$ cat src/rtl/bsram_arbiter.sv
// Arbitrates boot/CPU writes and CPU/LCD reads onto a semi-dual-port BSRAM.
// Optional `define BSRAM_ARB_LCD_PRIO_EN: LCD reads get fixed priority over CPU reads.
module bsram_arbiter #(
   parameter int unsigned ADDR_W       = 13,
   parameter int unsigned DATA_W       = 8,
   parameter int unsigned READ_LATENCY = 2
) (
   input  logic              MEMORY_CLK,
   input  logic              rst,
   input  logic              boot_wr_req,
   input  logic [ADDR_W-1:0] boot_wr_addr,
   input  logic [DATA_W-1:0] boot_wr_data,
   output logic              boot_wr_gnt,
   input  logic              cpu_wr_req,
   input  logic [ADDR_W-1:0] cpu_wr_addr,
   input  logic [DATA_W-1:0] cpu_wr_data,
   output logic              cpu_wr_gnt,
   input  logic              cpu_rd_req,
   input  logic [ADDR_W-1:0] cpu_rd_addr,
   output logic              cpu_rd_gnt,
   input  logic              lcd_rd_req,
   input  logic [ADDR_W-1:0] lcd_rd_addr,
   output logic              lcd_rd_gnt,
   output logic [DATA_W-1:0] rd_data,
   output logic              rd_valid,
   output logic              rd_tag,
   input  logic              boot_busy,
   output logic              cea,
   output logic [ADDR_W-1:0] ada,
   output logic [DATA_W-1:0] din,
   output logic              ceb,
   output logic [ADDR_W-1:0] adb,
   output logic              oce,
   output logic              reseta,
   output logic              resetb,
   input  logic [DATA_W-1:0] dout
);

   localparam int unsigned PIPE_D = 1 + READ_LATENCY;

   typedef enum logic {
      SRC_CPU = 1'b0,
      SRC_LCD = 1'b1
   } rd_src_e;

   logic              defer_q, defer_d;
   logic              cea_q, cea_d;
   logic [ADDR_W-1:0] ada_q, ada_d;
   logic [DATA_W-1:0] din_q, din_d;
   logic              ceb_q, ceb_d;
   logic [ADDR_W-1:0] adb_q, adb_d;
   logic [PIPE_D-1:0] vld_q, vld_d;
   logic [PIPE_D-1:0] tag_q, tag_d;
   logic              reseta_q, resetb_q;

   logic              boot_gnt, cpu_gnt, wr_any;
   logic [ADDR_W-1:0] wr_addr;
   logic [DATA_W-1:0] wr_data;
   logic              rd_any, rd_gnt, hazard;
   rd_src_e           rd_win;
   logic [ADDR_W-1:0] rd_addr;

`ifdef BSRAM_ARB_LCD_PRIO_EN
   always_comb begin
      rd_win = lcd_rd_req ? SRC_LCD : SRC_CPU;
   end
`else
   rd_src_e rr_ptr_q, rr_ptr_d;

   // rr_ptr_q names the requester that wins the next contended cycle
   always_comb begin
      if (cpu_rd_req && lcd_rd_req) begin
         rd_win = rr_ptr_q;
      end else if (lcd_rd_req) begin
         rd_win = SRC_LCD;
      end else begin
         rd_win = SRC_CPU;
      end
      rr_ptr_d = rr_ptr_q;
      if (rd_gnt && cpu_rd_req && lcd_rd_req) begin
         rr_ptr_d = (rd_win == SRC_CPU) ? SRC_LCD : SRC_CPU;
      end
   end

   always_ff @(posedge MEMORY_CLK) begin
      if (rst) begin
         rr_ptr_q <= SRC_CPU;
      end else begin
         rr_ptr_q <= rr_ptr_d;
      end
   end
`endif

   always_comb begin
      boot_gnt = !rst && boot_wr_req && !defer_q;
      cpu_gnt  = !rst && cpu_wr_req && !boot_wr_req && !boot_busy && !defer_q;
      wr_any   = boot_gnt || cpu_gnt;
      wr_addr  = boot_gnt ? boot_wr_addr : cpu_wr_addr;
      wr_data  = boot_gnt ? boot_wr_data : cpu_wr_data;

      rd_any  = !rst && (cpu_rd_req || lcd_rd_req);
      rd_addr = (rd_win == SRC_LCD) ? lcd_rd_addr : cpu_rd_addr;
      // a read colliding with this cycle's write waits; defer_q then blocks writes
      hazard  = rd_any && wr_any && (rd_addr == wr_addr);
      rd_gnt  = rd_any && !hazard;
   end

   always_comb begin
      defer_d = hazard;
      cea_d   = wr_any;
      ada_d   = wr_any ? wr_addr : ada_q;
      din_d   = wr_any ? wr_data : din_q;
      ceb_d   = rd_gnt;
      adb_d   = rd_gnt ? rd_addr : adb_q;
      vld_d   = {vld_q[PIPE_D-2:0], rd_gnt};
      tag_d   = {tag_q[PIPE_D-2:0], rd_gnt && (rd_win == SRC_LCD)};
   end

   always_ff @(posedge MEMORY_CLK) begin
      if (rst) begin
         defer_q <= 1'b0;
         cea_q   <= 1'b0;
         ada_q   <= '0;
         din_q   <= '0;
         ceb_q   <= 1'b0;
         adb_q   <= '0;
         vld_q   <= '0;
         tag_q   <= '0;
      end else begin
         defer_q <= defer_d;
         cea_q   <= cea_d;
         ada_q   <= ada_d;
         din_q   <= din_d;
         ceb_q   <= ceb_d;
         adb_q   <= adb_d;
         vld_q   <= vld_d;
         tag_q   <= tag_d;
      end
   end

   always_ff @(posedge MEMORY_CLK) begin
      reseta_q <= rst;
      resetb_q <= rst;
   end

   assign boot_wr_gnt = boot_gnt;
   assign cpu_wr_gnt  = cpu_gnt;
   assign cpu_rd_gnt  = rd_gnt && (rd_win == SRC_CPU);
   assign lcd_rd_gnt  = rd_gnt && (rd_win == SRC_LCD);

   assign cea      = cea_q;
   assign ada      = ada_q;
   assign din      = din_q;
   assign ceb      = ceb_q;
   assign adb      = adb_q;
   assign oce      = 1'b1;
   assign reseta   = reseta_q;
   assign resetb   = resetb_q;
   assign rd_valid = vld_q[PIPE_D-1];
   assign rd_tag   = tag_q[PIPE_D-1];
   assign rd_data  = dout;

endmodule
$ cat config.mk
export PLATFORM = asap7
export DESIGN_NAME = bsram_arbiter
export DESIGN_NICKNAME = d
export VERILOG_FILES = /design/src/rtl/bsram_arbiter.sv
export SDC_FILE = /design/constraint.sdc
export NUM_CORES = 1
export LEC_CHECK = 0
export BUFFER_PORTS_ARGS = -buffer_cell BUFx2_ASAP7_75t_R
export CAP_MARGIN = 25
export CORE_ASPECT_RATIO = 0.9
export CORE_MARGIN = 1
export CORE_UTILIZATION = 55
export CORNER = TC
export CTS_BUF_LIST = BUFx8_ASAP7_75t_R
export DETAILED_ROUTE_END_ITERATION = 10
export PLACE_DENSITY_LB_ADDON = 0.15
export REMOVE_ABC_BUFFERS = 1
export SETUP_SLACK_MARGIN = 50.0
export SYNTH_ARGS = -nofsm -noshare
export SYNTH_HDL_FRONTEND = slang
export SYNTH_SLANG_ARGS = --single-unit
$ cat constraint.sdc
# times in ps, capacitances in fF
create_clock -name MEMORY_CLK -period 736 [get_ports MEMORY_CLK]
set_clock_uncertainty 15 [all_clocks]
set_input_delay 73.6 -clock MEMORY_CLK [delete_from_list [all_inputs] [get_ports MEMORY_CLK]]
set_output_delay 73.6 -clock MEMORY_CLK [all_outputs]
set_load 5 [all_outputs]
==> results.sh, run 1 <==
export IMPL_grt_pass1_vias=3220
export IMPL_grt_setup_unrepaired="no"
export IMPL_grt_pass1_wl_um=1423
export IMPL_pin_count=136
export IMPL_cap_violations=0
export IMPL_crit_family="simple AND/OR/NAND/NOR gates"
export IMPL_initial_utilization=0.5740
export IMPL_synthDistinctLibCells=37
export IMPL_ir_drop_uv=1109
export IMPL_layout_nets=507
export IMPL_track_usage=0.09844
export IMPL_diodes=0
export IMPL_drc=0
export IMPL_areaGrowthSynthToFinish_pct=21.64
export IMPL_worst_pin_slew_ps=246.8
export IMPL_place_congestion=0.6026
export IMPL_ctsRootBufferMaster="BUFx8"
export IMPL_fin_total_pwr_mw=0.1944
export IMPL_maxSlewViolCount=0
export IMPL_synth_area_um2=40.29
export IMPL_wl_m2_um=315
export IMPL_synth_seq_cells=44
export IMPL_worst_path_buf_inv=2
export IMPL_finalWirelength_um=903
export IMPL_relSlewSlack=0.2286
export IMPL_crit_path_start_kind="flop"
export IMPL_cts_tree="done"
export IMPL_crit_path_end_kind="output pin"
export IMPL_fin_crit_ps=614.2
export IMPL_final_common_cell="BUFx2"
export IMPL_clkSinkCount=44
export IMPL_clock_path_buffers=2
export IMPL_fp_dieArea_um2=111.5
export IMPL_ys_seq_area_frac=0.3185
export IMPL_cts_made_buffers=5
export IMPL_vias_per_cell=7.039
export IMPL_htreeDepth=2
export IMPL_tns_ps=0
export IMPL_worst_ep_required_time_ps=647
export IMPL_layout_drive_gt1_share=0.4599
export IMPL_grt_max_degree=42
export IMPL_ctsResizeCount=0
export IMPL_hold_buffers=0
export IMPL_gr_total_overflow=0
export IMPL_final_setup_viol_count=0
export IMPL_port_buffers=118
export IMPL_crit_fanout=18
export IMPL_core_area_um2=70.19
export IMPL_worst_r2r_cell_count=7
export IMPL_crit_cells=8
export IMPL_worstHoldPathType="input pin to flop"
export IMPL_syn_inst=330
export IMPL_period_share=0.8345
export IMPL_clk_latency_ps=49
export IMPL_vias=3393
export IMPL_arrival_ps=526
export IMPL_die_w_um=11.02
export IMPL_crit_chain="INVx2, OR3x1, AOI21x1, XNOR2x2, OR5x1, OR3x2, AND4x1, BUFx2"
export IMPL_cp_slowest_cell="DFFHQNx1"
export IMPL_wl_per_cell_um=1.873
export IMPL_first_pass_iters=4
export IMPL_cts_setup_buffers=0
export IMPL_worstSetupPathType="flop to output pin"
export IMPL_hold_violations=0
export IMPL_p_leak_nw=38.67
export IMPL_clk_pin_slew_ps=17
export IMPL_max_stage_delay_ps=101
export IMPL_layout_common_cells="BUFx2 (118), INVx1 (53), DFFHQNx1 (44)"
export IMPL_fp_row_count=29
export IMPL_m4WireLength_um=124
export IMPL_syn_area_per_cell_um2=0.1221
export IMPL_die_h_um=10.12
export IMPL_dp_hpwl_um=704.5
export IMPL_wl_m3_um=390
export IMPL_power_density_nw_per_um2=3966
export IMPL_fmax_mhz=1628
export IMPL_status="finished clean"
export IMPL_drtIter0Drc=75
export IMPL_ys_warnings_count=1
export IMPL_hold_depth=1
export IMPL_ant_nets=0
path summary, 6_finish.rpt:
kind	from	to	slack, ps
max	defer_q	lcd_rd_gnt	122
min	rst	resetb	31
max reg2reg	defer_q	adb[12]	255
min reg2reg	tag_q[0]	tag_q[1]	34
flip-flops by register name, indices dropped and copies added, names as in the netlist:
signal and count:
defer_q 1, din 8, rr_ptr_q 1, ada 13
vld_q 3, cea 1, tag_q 3, adb 13
resetb 1
cell families (layout without fill, tap and decap cells):
group | after synthesis | after routing | synth area share
AOI/OAI and AO/OA | 100 | 100 | 0.3134
and+or+nand+nor | 93 | 93 | 0.2190
buffers and inverters | 86 | 180 | 0.1241
DFF | 44 | 44 | 0.3185
xor gates and xnor gates | 6 | 6 | 0.02389
other | 1 | 1 | 0.001086
power breakdown:
part           switching (mW)  internal [mW]  total [mW]
Sequential            0.00286         0.0782      0.0810
Clock                  0.0231         0.0238      0.0469
Combinational          0.0367         0.0297      0.0664
final cells by class:
cell class	count	area (µm²)
Tap cell	58	1.691
Tie cell	1	0.04374
Timing Repair Buffer	118	8.602
Sequential cell	44	12.83
Fill cell	392	21.18
Clock inverter	2	0.1021
Multi-Input combinational cell	199	22.41
Inverter	55	2.449
Clock buffer	5	0.8748
per-layer routing:
metal  share of wire  track usage
M2              0.35       0.2167
M3              0.43       0.1762
M4              0.14      0.04388
M5             0.078      0.04451
M6            0.0033     0.005767
M7                 0            0
cells in the mapped netlist:
cell,instances,area [µm²]
OR5x1,1,0.1166
AO222x2,1,0.1750
AO21x2,1,0.1021
DFFHQNx1,44,12.83
OA22x2,1,0.1458
AND3x1,12,1.050
NAND3x1,3,0.4811
AO211x2,3,0.6998
OA31x2,6,1.312
AO32x1,14,1.633
AND5x1,2,0.2333
NAND2x1,25,2.187
INVx2,3,0.1750
AO22x1,1,0.1312
BUFx3,5,0.4374
OA211x2,25,2.916
BUFx2,23,1.677
AOI21x1,11,1.283
OR2x2,9,0.7873
OA21x2,2,0.2041
OR4x1,4,0.4082
OR3x2,1,0.1021
AO21x1,21,1.837
OAI22x1,4,0.5832
TIEHIx1,1,0.04374
INVx1,52,2.274
AOI22x1,1,0.1458
XNOR2x2,3,0.4811
AND4x1,17,1.735
AOI211x1,7,1.225
AND2x2,12,1.050
OR3x1,2,0.1750
BUFx6f,3,0.4374
NAND2x2,1,0.1458
NOR2x1,4,0.3499
OAI21x1,2,0.2333
XOR2x2,3,0.4811
stage by stage:
step | util | instance area [µm²] | instances | worst slack, ps | hold slack, ps
floorplan | - | 37.73 | 299 | 235.4 | 32.69
global placement | 0.6843 | 48.03 | 475 | 178.2 | 34.20
detailed placement | 0.6843 | 48.03 | 475 | 170.8 | 34.49
CTS | 0.6982 | 49.00 | 482 | 126.2 | 31.82
global route | 0.6982 | 49.00 | 482 | 106.3 | 30.22
finish | 0.6982 | 49.00 | 482 | 121.8 | 31.28
worst register-to-register path, stage by stage, from the launching register on:
cell	delay [ps]
DFFHQNx1	101
INVx2	41
OR3x1	85
AOI21x1	43
XNOR2x2	42
OR5x1	46
OR3x2	59
AO32x1	44
Note: power is estimated with default switching activity, not from simulation.
==> inputs of run 2 (changes only) <==
- CORE_UTILIZATION: 55 -> 46
- clock period: 736 -> 560 ps (I/O delays scaled with it)
==> run 2 against run 1 <==
Effect of this change:
- register-to-register slack worse by 97 ps
- die area up 16%
- setup slack worse by 58 ps
- critical path type unchanged
==> results.sh, run 2 (synthesis gave the netlist of run 1 again) <==
export IMPL_power_density_nw_per_um2=5347
export IMPL_areaGrowthSynthToFinish_pct=26.78
export IMPL_clock_path_buffers=2
export IMPL_diodes=0
export IMPL_fp_dieArea_um2=129.1
export IMPL_worst_ep_required_time_ps=489
export IMPL_layoutNonFillerInstCount=504
export IMPL_final_common_cell="BUFx2"
export IMPL_fp_row_count=32
export IMPL_pin_count=136
export IMPL_die_h_um=10.88
export IMPL_p_sw_frac=0.3140
export IMPL_grt_pass1_vias=3323
export IMPL_fin_util=0.6015
export IMPL_grt_max_degree=42
export IMPL_rr_endpoint="adb[0]"
export IMPL_cap_violations=0
export IMPL_worstSetupPathType="flop to output pin"
export IMPL_setup_worst_path_end="lcd_rd_gnt"
export IMPL_clk_latency_ps=49
export IMPL_hold_violations=0
export IMPL_layout_common_cells="BUFx2 (118), INVx1 (52), DFFHQNx1 (43)"
export IMPL_wl_per_cell_um=1.938
export IMPL_status="finished clean"
export IMPL_relSlewSlack=0.5755
export IMPL_fmax_mhz=2016
export IMPL_place_congestion=0.5634
export IMPL_finalWirelength_um=977
export IMPL_crit_path_start_kind="flop"
export IMPL_die_w_um=11.86
export IMPL_fin_crit_ps=496.1
export IMPL_whs_ps=31.91
export IMPL_worst_r2r_cell_count=9
export IMPL_gr_total_overflow=0
export IMPL_tns_ps=0
export IMPL_port_buffers=118
export IMPL_p_seq_frac=0.391
export IMPL_first_pass_iters=3
export IMPL_grt_setup_unrepaired="no"
export IMPL_p_leak_nw=41.64
export IMPL_placedCellCount=485
export IMPL_layout_drive_gt1_share=0.4886
export IMPL_ant_nets=0
export IMPL_maxSlewViolCount=0
export IMPL_crit_path_end_kind="output pin"
export IMPL_drtIter0Drc=75
export IMPL_track_usage=0.09023
export IMPL_final_setup_viol_count=0
export IMPL_cts_tree="done"
export IMPL_crit_fanout=11
export IMPL_ctsRootBufferMaster="BUFx8"
export IMPL_htreeDepth=2
export IMPL_grt_pass1_wl_um=1510
export IMPL_cts_made_buffers=5
export IMPL_period_share=0.8858
export IMPL_startpoint="rr_ptr_q"
export IMPL_vias=3547
export IMPL_rr_startpoint="rr_ptr_q"
export IMPL_clkSinkCount=44
export IMPL_vias_per_cell=7.038
export IMPL_arrival_ps=425
export IMPL_p_sw_mw=0.08576
export IMPL_clockPowerShare=0.276
export IMPL_layout_nets=522
export IMPL_core_area_um2=84.91
export IMPL_drc=0
export IMPL_internal_power_mw=0.1873
export IMPL_clk_pin_slew_ps=17
export IMPL_worst_pin_slew_ps=135.9
export IMPL_initial_utilization=0.4744
export IMPL_worstHoldPathType="input pin to flop"
export IMPL_dp_hpwl_um=737.1
export IMPL_p_comb_frac=0.333
export IMPL_ir_drop_uv=1644
export IMPL_rrSetupSlack_ps=158
run 2: changes by cell type in the layout (fill, tap and decap cells not counted), sizes merged:
| cell | change |
|---|---|
| BUF | +16 |
| INV | -1 |
| NAND2 | +1 |
run 2: metal layers:
layer,vias to the layer above,wire length (µm),track usage
M5,8,69,0.04286
M2,1849,359,0.2041
M1,1368,-,-
M4,77,129,0.03924
M7,-,0,0
M6,0,3,0.005128
M3,245,415,0.1575
run 2: layout make-up:
| type | count | area, µm² |
|---|---|---|
| multi-input cells | 200 | 22.63 |
| inverters | 55 | 2.449 |
| tie cells | 1 | 0.04374 |
| well taps | 64 | 1.866 |
| clock buffers | 7 | 1.225 |
| flip-flops and latches | 44 | 12.85 |
| clock inverters | 1 | 0.07290 |
| repair buffers | 132 | 9.944 |
| fillers | 511 | 33.84 |
run 2: how the worst min path moves through the flow:
stage	startpoint	to	slack (ps)	depth (start not counted)
after floorplan	rst	resetb	30	0
after global placement	tag_q[0]	tag_q[1]	34	1
after CTS	rst	resetb	32	2
final	rst	resetb	32	2
after global routing	rst	resetb	32	2
after detailed placement	vld_q[1]	vld_q[2]	34	1
run 2: worst max-delay path: stages, from the launching register on:
cell and delay (ps):
DFFHQNx2 78, NAND2x2 23, BUFx6f 23, AOI21x1 17
OR4x1 50, AO211x2 26, OR5x1 49, OR3x2 51
AND4x1 26, BUFx2 27
run 2: timing repair:
| item | CTS | global route |
|---|---|---|
| pin swaps | 1 | 2 |
| setup buffers | 2 | 8 |
| hold buffers | 0 | 0 |
| endpoints found under the hold margin | 0 | 0 |
| cloned | 1 | 0 |
| gates resized for setup | 4 | 0 |
| setup endpoints to repair | 2 | 2 |
run 2: per-stage QoR:
stage | power [mW] | setup slack [ps] | instance area, µm²
final | 0.2731 | 63.93 | 51.07
after detailed placement | 0.1972 | 65.49 | 48.55
after global placement | 0.1967 | 70.81 | 48.55
after floorplan | 0.1713 | 77.01 | 37.73
after CTS | 0.2729 | 52.64 | 50.37
after global routing | 0.2806 | 52.99 | 51.07
run 2: power by group through the flow:
stage,Combinational [mW],Clock (mW),Sequential (mW)
2_1_floorplan,0.0621,0,0.109
3_3_place_gp,0.0872,0,0.110
3_5_place_dp,0.0876,0,0.110
4_1_cts,0.0899,0.0759,0.107
5_1_grt,0.0948,0.0786,0.107
6_report,0.0910,0.0753,0.107
